==> config.mk <==
export PLATFORM = asap7
export DESIGN_NAME = sort4_ctrl
export DESIGN_NICKNAME = d
export VERILOG_FILES = /design/src/rtl/sort4_ctrl.sv
export SDC_FILE = /design/constraint.sdc
export NUM_CORES = 1
export LEC_CHECK = 0
export ABC_CLOCK_PERIOD_IN_PS = 443
export CORE_UTILIZATION = 29
export CORNER = TC
export CTS_CLUSTER_DIAMETER = 15
export DETAILED_ROUTE_END_ITERATION = 10
export DONT_BUFFER_PORTS = 1
export HOLD_SLACK_MARGIN = 5.0
export PLACE_DENSITY = 0.51
export SETUP_SLACK_MARGIN = 50.0
export SYNTH_ARGS = -nofsm -noshare
export SYNTH_HDL_FRONTEND = slang
export SYNTH_SLANG_ARGS = --single-unit
export TNS_END_PERCENT = 50
==> constraint.sdc <==
# times in ps, capacitances in fF
create_clock -name clk -period 443 [get_ports clk]
set_input_delay 88.6 -clock clk [delete_from_list [all_inputs] [get_ports clk]]
set_output_delay 88.6 -clock clk [all_outputs]
set_load 5 [all_outputs]
==> src/rtl/sort4_ctrl.sv <==
// Four-entry bubble sorter: loads four 4-bit values, sorts them ascending
// with a single shared comparator (one compare per cycle), then streams them out.
module sort4_ctrl (
  input  logic       clk,
  input  logic       rst_n,
  input  logic       in_valid,
  input  logic [3:0] in_data,
  output logic       in_ready,
  output logic       out_valid,
  output logic [3:0] out_data,
  input  logic       out_ready,
  output logic       busy,
  output logic       done,
  output logic [3:0] swap_cnt
);

  localparam int DATA_W = 4;

  typedef enum logic [1:0] {
    LOAD = 2'd0,
    SORT = 2'd1,
    OUT  = 2'd2
  } state_t;

  state_t state, state_nxt;

  logic [DATA_W-1:0] data_buf [4];
  logic [1:0]        idx;
  logic [1:0]        j;
  logic [1:0]        j_pair;
  logic [1:0]        pass;
  logic              flag;
  logic [3:0]        swap_q;
  logic              done_q;

  logic [DATA_W-1:0] cmp_a;
  logic [DATA_W-1:0] cmp_b;
  logic [DATA_W:0]   cmp_diff;
  logic              a_lt_b;
  logic              a_eq_b;
  logic              a_gt_b;

  logic              load_fire;
  logic              out_fire;
  logic              pass_end;
  logic              pass_swapped;
  logic              sort_exit;

  // The only magnitude comparator: one subtraction yields lt, eq and gt.
  assign j_pair   = j + 2'd1;
  assign cmp_a    = data_buf[j];
  assign cmp_b    = data_buf[j_pair];
  assign cmp_diff = {1'b0, cmp_a} - {1'b0, cmp_b};
  assign a_lt_b   = cmp_diff[DATA_W];
  assign a_eq_b   = (cmp_diff[DATA_W-1:0] == '0);
  assign a_gt_b   = !a_lt_b && !a_eq_b;

  assign load_fire    = (state == LOAD) && in_valid;
  assign out_fire     = (state == OUT) && out_ready;
  assign pass_end     = (j == 2'd2);
  assign pass_swapped = flag || a_gt_b;
  assign sort_exit    = pass_end && (!pass_swapped || (pass == 2'd2));

  assign out_data = data_buf[idx];
  assign swap_cnt = swap_q;
  assign done     = done_q;

  always_ff @(posedge clk or negedge rst_n) begin
    if (!rst_n) begin
      state <= LOAD;
    end else begin
      state <= state_nxt;
    end
  end

  always_comb begin
    state_nxt = state;
    in_ready  = 1'b0;
    out_valid = 1'b0;
    busy      = 1'b0;
    case (state)
      LOAD: begin
        in_ready = 1'b1;
        if (load_fire && (idx == 2'd3)) state_nxt = SORT;
      end
      SORT: begin
        busy = 1'b1;
        if (sort_exit) state_nxt = OUT;
      end
      OUT: begin
        out_valid = 1'b1;
        if (out_fire && (idx == 2'd3)) state_nxt = LOAD;
      end
      default: state_nxt = LOAD;
    endcase
  end

  always_ff @(posedge clk or negedge rst_n) begin
    if (!rst_n) begin
      for (int i = 0; i < 4; i++) data_buf[i] <= '0;
      idx    <= 2'd0;
      j      <= 2'd0;
      pass   <= 2'd0;
      flag   <= 1'b0;
      swap_q <= 4'd0;
      done_q <= 1'b0;
    end else begin
      done_q <= (state == SORT) && sort_exit;
      case (state)
        LOAD: begin
          if (load_fire) begin
            data_buf[idx] <= in_data;
            idx           <= idx + 2'd1;
            if (idx == 2'd0) swap_q <= 4'd0;
            if (idx == 2'd3) begin
              j    <= 2'd0;
              pass <= 2'd0;
              flag <= 1'b0;
            end
          end
        end
        SORT: begin
          if (a_gt_b) begin
            data_buf[j]      <= cmp_b;
            data_buf[j_pair] <= cmp_a;
            if (swap_q != 4'hF) swap_q <= swap_q + 4'd1;
          end
          // Pass boundary: flag restarts so each pass judges its own swaps.
          if (pass_end) begin
            j    <= 2'd0;
            flag <= 1'b0;
            pass <= sort_exit ? 2'd0 : pass + 2'd1;
          end else begin
            j <= j + 2'd1;
            if (a_gt_b) flag <= 1'b1;
          end
        end
        OUT: begin
          if (out_fire) idx <= idx + 2'd1;
        end
        default: begin
          idx <= 2'd0;
        end
      endcase
    end
  end

endmodule

== Word level (Yosys, flattened, before mapping) ==
Cells that the tools add are included.

* Add/subtract/negate cells: 5
* Reduce and logical (&&, ||, !) cells: 26
* Multiplexer cells: 48
* Bitwise gates (word level): 4
* $lt $le $gt $ge: 6
* Equality and inequality tests: 17

{| class="wikitable"
|+ Operator list
! kind !! number
|-
| $mux 4 || 13
|-
| $bwmux 16 || 3
|-
| $mux 16 || 2
|-
| $pmux 16 s2 || 1
|-
| $bmux 4 s2 || 3
|-
| $demux 4 s2 || 3
|-
| $mux 2 || 10
|-
| $pmux 2 s3 || 2
|-
| $reduce_and 3->1 || 4
|-
| $logic_and 1x1->1 || 10
|-
| $ne 2x1->1 const B || 5
|-
| $ne 2x2->1 const B || 5
|-
| $ge 3x3->1 const B || 3
|-
| $lt 3x1->1 const B || 3
|-
| $not 2->3 || 3
|-
| $eq 2x2->1 const B || 4
|-
| $pmux 2 s2 || 2
|-
| $pmux 4 s2 || 1
|-
| $reduce_and 4->1 || 2
|-
| $mux 1 || 7
|-
| $add 2x1->2 const B || 3
|-
| $reduce_and 5->1 || 1
|-
| $sub 4x4->5 || 1
|-
| $add 4x1->4 const B || 1
|-
| other kinds (10) || 14
|}

* Word-level logic and storage cells: 117
* Register bits after elaboration: 30

== Longest topological paths before layout ==
Gate-level depths: netlist (run 1).

* Depth in word-level cells: 16
* Depth in mapped cells: 9
* Gate-level depth less buffers: 7

== Worst setup path before layout (run 1) ==
OpenSTA, ideal clock, no wires.

* Path type: flip-flop to flip-flop
* Start: reg j[1]
* End: reg data_buf[14] (netlist name)
* Clock period less this slack: 328.8 ps
* Library setup time: 18.8 ps
* Arrival: 310.0 ps
* Cell stages (with the launch flop): 9
* Path slack: 114.2 ps
* Required time: 424.2 ps
* Cells stage by stage: DFFASRHQNx1 > INVx1 > AO211x2 > AO211x2 > AOI221x1 > OAI21x1 > BUFx6f > AO211x2 > OA21x2

* Longest elaborated chain between the ends: 11
* Elaborated cells on any way between the ends: 30

{| class="wikitable"
|+ RTL lines
! item !! line !! RTL
|-
| from (decl) || 29 || <nowiki>logic [1:0] j;</nowiki>
|-
| from (signal assigned) || 134 || <nowiki>j <= j + 2'd1;</nowiki>
|-
| $add 2x1->2 || 50 || <nowiki>assign j_pair = j + 2'd1;</nowiki>
|-
| $not 2->3 (not written as such) || 52, 125 ||
|-
| $bmux 4 s2 || 52 || <nowiki>assign cmp_b = data_buf[j_pair];</nowiki>
|-
| $mux 4 (not written as such) (2 in series) || 52 ||
|-
| $sub 4x4->5 || 53 || <nowiki>assign cmp_diff = {1'b0, cmp_a} - {1'b0, cmp_b};</nowiki>
|-
| $logic_not 4->1 || 55 || <nowiki>assign a_eq_b = (cmp_diff[DATA_W-1:0] == '0);</nowiki>
|-
| $logic_not 1->1 || 56 || <nowiki>assign a_gt_b = !a_lt_b && !a_eq_b;</nowiki>
|-
| $logic_and 1x1->1 || 56 ||
|-
| $ne 2x2->1 (no source line) || -- ||
|-
| $reduce_and 3->1 (no source line) || -- ||
|-
| to (signal, indexed assignment) || 112 || <nowiki>data_buf[idx] <= in_data;</nowiki>
|-
| to (signal, indexed assignment) || 124 || <nowiki>data_buf[j] <= cmp_b;</nowiki>
|-
| to (signal, indexed assignment) || 125 || <nowiki>data_buf[j_pair] <= cmp_a;</nowiki>
|-
| to (decl) || 27 || <nowiki>logic [DATA_W-1:0] data_buf [4];</nowiki>
|}

Parallel ways exist; a longest one is shown, timed or not. The select of a mux whose other input is x is not followed.
A chain may end at the register's enable or synchronous reset.

== Worst setup path in the final report (run 1) ==
* Start: reg idx[0]
* End: out out_data[3]

* Longest elaborated chain between the ends: 4

{| class="wikitable"
|+ RTL lines
! item !! line !! RTL
|-
| from (decl) || 28 || <nowiki>logic [1:0] idx;</nowiki>
|-
| from (signal assigned) || 113 || <nowiki>idx <= idx + 2'd1;</nowiki>
|-
| from (signal assigned) || 139 || <nowiki>if (out_fire) idx <= idx + 2'd1;</nowiki>
|-
| $not 2->3 (not written as such) || 64 || <nowiki>assign out_data = data_buf[idx];</nowiki>
|-
| $bmux 4 s2 || 64 ||
|-
| $mux 4 (not written as such) (2 in series) || 64 ||
|-
| to (decl) || 10 || <nowiki>output logic [3:0] out_data,</nowiki>
|}

Every way passes these cells. The select of a mux whose other input is x is not followed.

==> impl_results.md, run 1 <==
* Core Area at 129.8 µm²
* Die height at 13.49 µm
* CP arrival at 296 ps
* Share of layout cells above drive strength 1 at about 28%
* Clock sink count at 30
* Remaining DRCs at 0
* Top delay family on crit path: flip-flops
* Pre-antenna DRT Iters at 4
* Std-Cell Rows at 42
* DP HPWL at 722.8 µm
* Final critical-path share of the clock period at between 80% and 90%
* Cell Area, Synth at ~38 µm²
* First-pass GRT wire length at 1440 µm
* Yosys cell types at 29
* WP buf/inv at 1
* Setup-failing EPs final at 0
* Seq/Total Area, Yosys at about 30%
* Required @ worst endpoint at 354 ps
* Worst Tran Pin Value at around 140 ps
* Slew headroom at 57.13%
* Number of routed nets with antenna violations at 0
* Fin nets at 337
* Die Area at 181.8 µm²
* Final Hold Fails at 0
* Final std cells w/o fill at 414
* Area share of the largest cell type after synthesis at 29.73%
* Post-synth top area cell: DFFASRHQNx1
* Total Wirelength at 957 µm
* Boundary Pins at 20
* Max_cap viols at 0
* Area growth syn-to-layout at 11.20%
* Max Clk Rate at 2.597 GHz
* Via density at 7.514
* Crit-path cells: INVx2, OA211x2, AO21x1
* Root Buffer: BUFx4
* CTS tree: built
* Critical path class: register to primary output
* Worst-path clk slew at 22 ps
* Starting DRT DRC Count at 130
* Worst Path Max Fanout at 10
* GRT Resource Usage Total at 6.322%
* Worst Hold Class: input port to async pin
* Via Count at between 3000 and 4000
* Vias in the first global route at roughly 2700
* Cells after DPL at 400
* Number of synthesized register bits at 30
* H-tree depth at 2
* TritonCTS buffer count at 5
* Slew Limit Fails at 0
* Crit path time final at 385.1 ps
* Slowest cell delay on critical path at 100 ps
* Initial core utilization at 29.47%
* Later-pin clock latency in the skew report at roughly 56 ps
* Largest cells by area after synthesis: DFFASRHQNx1 (30%), AO21x1 (8.0%), AO211x2 (6.7%)
* Die W at 13.49 µm
* Gpl congestion at approximately 0.60
* Largest net degree at the start of global routing at 31
* N_diodes at 0
* Commonest non-fill, non-tap cell in the layout: AO21x1
* Status: completed
* Worst setup SP type: register
* Critical path endpoint category: primary output
* Fin Setup TNS at 0 ps
* IO buf count at 0
* Cell count after synthesis at 298
* Worst clock skew at 4.134 ps
* Global route overflow at 0
* Yosys warns at 1
* Commonest cells after routing, fill and taps aside: AO21x1 (35), INVx1 (30), DFFASRHQNx1 (30), TIEHIx1 (30), OA21x2 (23)
* Clock Tree Buf Depth at 2
* Post-DR wirelength/cell at approximately 2.3 µm
* Unrepaired setup endpoints after global routing: no
* Worst path slowest cell: DFFASRHQNx1
* Syn_area_per_cell at 0.1284 µm²
## worst paths after layout
check / from / end / slack [ps] / cells past startpoint
worst max-delay path: idx[0]$_DFFE_PN0P_ / out_data[3] / 58 / 3
worst min-delay path: rst_n / data_buf[13]$_DFFE_PN0P_ / 9 / 0
worst max register to register: state[0]$_DFFE_PN0P_ / data_buf[14]$_DFFE_PN0P_ / 80 / 7
worst min register to register: swap_cnt[3]$_DFFE_PN0P_ / swap_cnt[3]$_DFFE_PN0P_ / 62 / 1
max in group asynchronous: rst_n / idx[1]$_DFFE_PN0P_ / 390 / 1
min in group clk: in_valid / idx[0]$_DFFE_PN0P_ / 48 / 2
## logic make-up after synthesis
group | synth area share [%]
and+or+nand+nor | 18.29
AOI/OAI and AO/OA | 43.45
DFF | 29.73
buffers and inverters | 8.422
other | 0.1143
## through the flow
step                hold slack, ps  util [%]  setup WS, ps  cell area (µm²)
detailed placement           60.70     31.63         54.29            41.06
CTS                          6.117     32.38         49.70            42.03
global route                 6.748     32.77         51.18            42.54
global placement             60.06     31.63         58.40            41.06
floorplan                    57.65         -         114.2            39.53
finish                       8.716     32.77         57.91            42.54
## flip-flops by register name, summed over array words and instances (netlist names)
register	cells
data_buf	16
done	1
flag	1
idx	2
j	2
pass	2
state	2
swap_cnt	4
## layout make-up
type	count	area, µm²
clock buffers	8	0.9623
tie cells	30	1.312
fillers	637	87.28
flip-flops and latches	30	11.37
inverters	33	1.487
repair buffers	15	1.341
multi-input cells	214	23.62
well taps	84	2.449
## timing repair
item                                    CTS  global route
endpoints found under the setup margin    6             5
endpoints found under the hold margin     0            13
pin swaps                                 0             1
hold buffers                              0             2
setup buffers                             0             4
gates resized for setup                   1             1
## synth_stat cells
| cell | n |
|---|---|
| AND2x2 | 14 |
| AND2x4 | 1 |
| AND3x1 | 15 |
| AO211x2 | 11 |
| AO21x1 | 35 |
| AO221x1 | 10 |
| AO22x1 | 3 |
| AO32x1 | 18 |
| AOI211x1 | 2 |
| AOI21x1 | 6 |
| AOI221x1 | 3 |
| AOI22x1 | 2 |
| BUFx12f | 1 |
| BUFx2 | 15 |
| BUFx3 | 3 |
| BUFx6f | 1 |
| DFFASRHQNx1 | 30 |
| INVx1 | 32 |
| INVx2 | 1 |
| NAND2x1 | 17 |
| NOR2x1 | 17 |
| OA211x2 | 12 |
| OA21x2 | 23 |
| OAI21x1 | 4 |
| OAI22x1 | 6 |
| OR2x2 | 5 |
| OR3x1 | 8 |
| OR4x1 | 2 |
| TIEHIx1 | 1 |
## metal layers
layer	part of all wire (%)	global-route usage, %	routed length [µm]	vias to the layer above
M7	0	0	0	-
M6	0	0	0	0
M5	2.7	1.431	26	0
M4	9.5	1.634	91	23
M3	50	13.13	479	221
M2	38	14.42	360	1736
M1	-	-	-	1131
Power of run 1 is left out: the tool's default activity adds up to more than one toggle a clock period on the data nets, which glitch-free logic cannot reach.
==> run 2: changes to the inputs <==
CTS_BUF_LIST = BUFx2_ASAP7_75t_R BUFx4_ASAP7_75t_R BUFx8_ASAP7_75t_R   (was unset)
==> run 2 against run 1 <==
Core utilization down 0.11 points. Critical endpoint unchanged. Register-to-register slack about the same. Maximum frequency about the same. Clock skew up 0.083 ps. Design area down 0.34%. Via count up 0.61%. Critical path depth unchanged. Sequential cell count unchanged. First-iteration DRC count up 25%.
==> impl_results.md, run 2 (synthesis results as in run 1) <==
* Status: completed (unchanged)
* Fin Setup TNS at 0 ps (unchanged)
* Critical path class: register to primary output (unchanged)
* Slowest cell delay on critical path at 100 ps (about the same)
* Max FFs per register at 16 (unchanged)
* N_diodes at 0 (unchanged)
* Max Clk Rate at 2.599 GHz (was 2.597 GHz)
* Gpl congestion at 0.5976 (unchanged)
* Unrepaired setup endpoints after global routing: no (unchanged)
* Reg with most FFs: data_buf (unchanged)
* Required @ worst endpoint at 354 ps (about the same)
* Setup-failing EPs final at 0 (unchanged)
* Critical path endpoint category: primary output (unchanged)
* Worst Path Max Fanout at 10 (unchanged)
* Max_cap viols at 0 (unchanged)
* Starting DRT DRC Count at 162 (was 130)
* Worst clock skew at 4.218 ps (was 4.134 ps)
* Initial core utilization at 29.47% (unchanged)
* CP arrival at 296 ps (about the same)
* H-tree depth at 2 (unchanged)
* Core Area at 129.8 µm² (unchanged)
* Worst-path clk slew at 22 ps (about the same)
* Via density at 7.560 (was 7.514)
* Std-Cell Rows at 42 (unchanged)
* Die height at 13.49 µm (unchanged)
* IO buf count at 0 (unchanged)
* Slew Limit Fails at 0 (unchanged)
* Filler cells at 635 (was 637)
* Pre-antenna DRT Iters at 4 (unchanged)
* Vias in the first global route at 2736 (was 2742)
* First-pass GRT wire length at 1439 µm (was 1440 µm)
* Die W at 13.49 µm (unchanged)
* Finished Core Util at 32.66% (was 32.77%)
* Worst path slowest cell: DFFASRHQNx1 (unchanged)
* DP HPWL at 722.8 µm (unchanged)
* Area occupied by multi-input gates at 23.62 µm² (unchanged)
* Worst Tran Pin Value at 137.2 ps (about the same)
* Final critical-path share of the clock period at 86.85% (was 86.93%)
* Crit-path cells: INVx2, OA211x2, AO21x1 (unchanged)
* TritonCTS buffer count at 5 (unchanged)
* FF+latch area at 11.37 µm² (unchanged)
* Final Hold Fails at 0 (unchanged)
* Later-pin clock latency in the skew report at 56 ps (about the same)
* Clock Tree Buf Depth at 2 (unchanged)
* Fin nets at 337 (unchanged)
* Via Count at 3130 (was 3111)
* Total Wirelength at 958 µm (was 957 µm)
* Boundary Pins at 20 (unchanged)
* Global route overflow at 0 (unchanged)
* Area growth syn-to-layout at 10.82% (was 11.20%)
* Root Buffer: BUFx4 (unchanged)
* Clock sink count at 30 (unchanged)
* Largest net degree at the start of global routing at 31 (unchanged)
* CTS tree: built (unchanged)
* Slew headroom at 57.12% (was 57.13%)
* Remaining DRCs at 0 (unchanged)
* Commonest cells after routing, fill and taps aside: AO21x1 (35), INVx1 (30), DFFASRHQNx1 (30), TIEHIx1 (30), OA21x2 (23) (unchanged)
* Worst setup SP type: register (unchanged)
* Die Area at 181.8 µm² (unchanged)
* Crit path time final at 384.7 ps (was 385.1 ps)
* GRT Resource Usage Total at 6.318% (was 6.322%)
* Post-DR wirelength/cell at 2.314 µm (was 2.312 µm)
* Number of routed nets with antenna violations at 0 (unchanged)
* Worst Hold Class: input port to async pin (unchanged)
* Share of layout cells above drive strength 1 at 27.88% (unchanged)
* Commonest non-fill, non-tap cell in the layout: AO21x1 (unchanged)
run 2: cell types whose count changed in the layout (fill, tap and decap cells not counted):
| cell | change |
|---|---|
| BUFx10 | -1 |
| INVx2 | +1 |
run 2: worst max-delay path: cells and delay by family (launching register included):
| family | cells | cell delay, ps |
|---|---|---|
| AO/OA/AOI/OAI | 2 | 94 |
| buffers and inverters | 1 | 44 |
| flip-flops | 1 | 100 |
run 2: final cells by class:
type,count,share of cell area (%)
multi-input combinational,214,55.71
sequential,30,26.82
tap,84,5.777
inverter,33,3.508
timing repair buffer,15,3.164
tie,30,3.095
clock buffer,7,1.788
clock inverter,1,0.1376
run 2: path summary, 6_finish.rpt:
| kind | from | endpoint | slack, ps | cells after the start |
|---|---|---|---|---|
| max | idx[0]$_DFFE_PN0P_ | out_data[3] | 58 | 3 |
| min | rst_n | data_buf[13]$_DFFE_PN0P_ | 10 | 0 |
| max reg2reg | j[1]$_DFFE_PN0P_ | data_buf[4]$_DFFE_PN0P_ | 79 | 9 |
| min reg2reg | swap_cnt[3]$_DFFE_PN0P_ | swap_cnt[3]$_DFFE_PN0P_ | 62 | 1 |
| max in group asynchronous | rst_n | idx[1]$_DFFE_PN0P_ | 390 | 1 |
| min in group clk | in_valid | idx[0]$_DFFE_PN0P_ | 48 | 2 |
run 2: per-layer routing:
metal / track usage [%] / vias up / wire length (µm)
M1: - / 1131 / -
M7: 0 / - / 0
M2: 14.42 / 1761 / 361
M3: 13.12 / 214 / 478
M5: 1.431 / 0 / 28
M6: 0 / 0 / 0
M4: 1.634 / 24 / 91
run 2: metrics by stage:
step | hold slack, ps | instances | instance area [µm²] | worst slack, ps
5_1_grt | 7.067 | 414 | 42.40 | 51.16
2_1_floorplan | 57.65 | 327 | 39.53 | 114.2
3_3_place_gp | 60.06 | 400 | 41.06 | 58.40
3_5_place_dp | 60.70 | 400 | 41.06 | 54.29
6_report | 9.531 | 414 | 42.40 | 58.27
4_1_cts | 6.115 | 408 | 41.89 | 49.71
run 2: repair_timing:
item / 4_1_cts / 5_1_grt
pin swaps: 0 / 1
setup endpoints to repair: 6 / 5
hold buffers: 0 / 2
endpoints found under the hold margin: 0 / 13
setup buffers: 0 / 4
gates resized for setup: 1 / 1
cloned: 0 / 0
Power of run 2 is left out for the same reason.
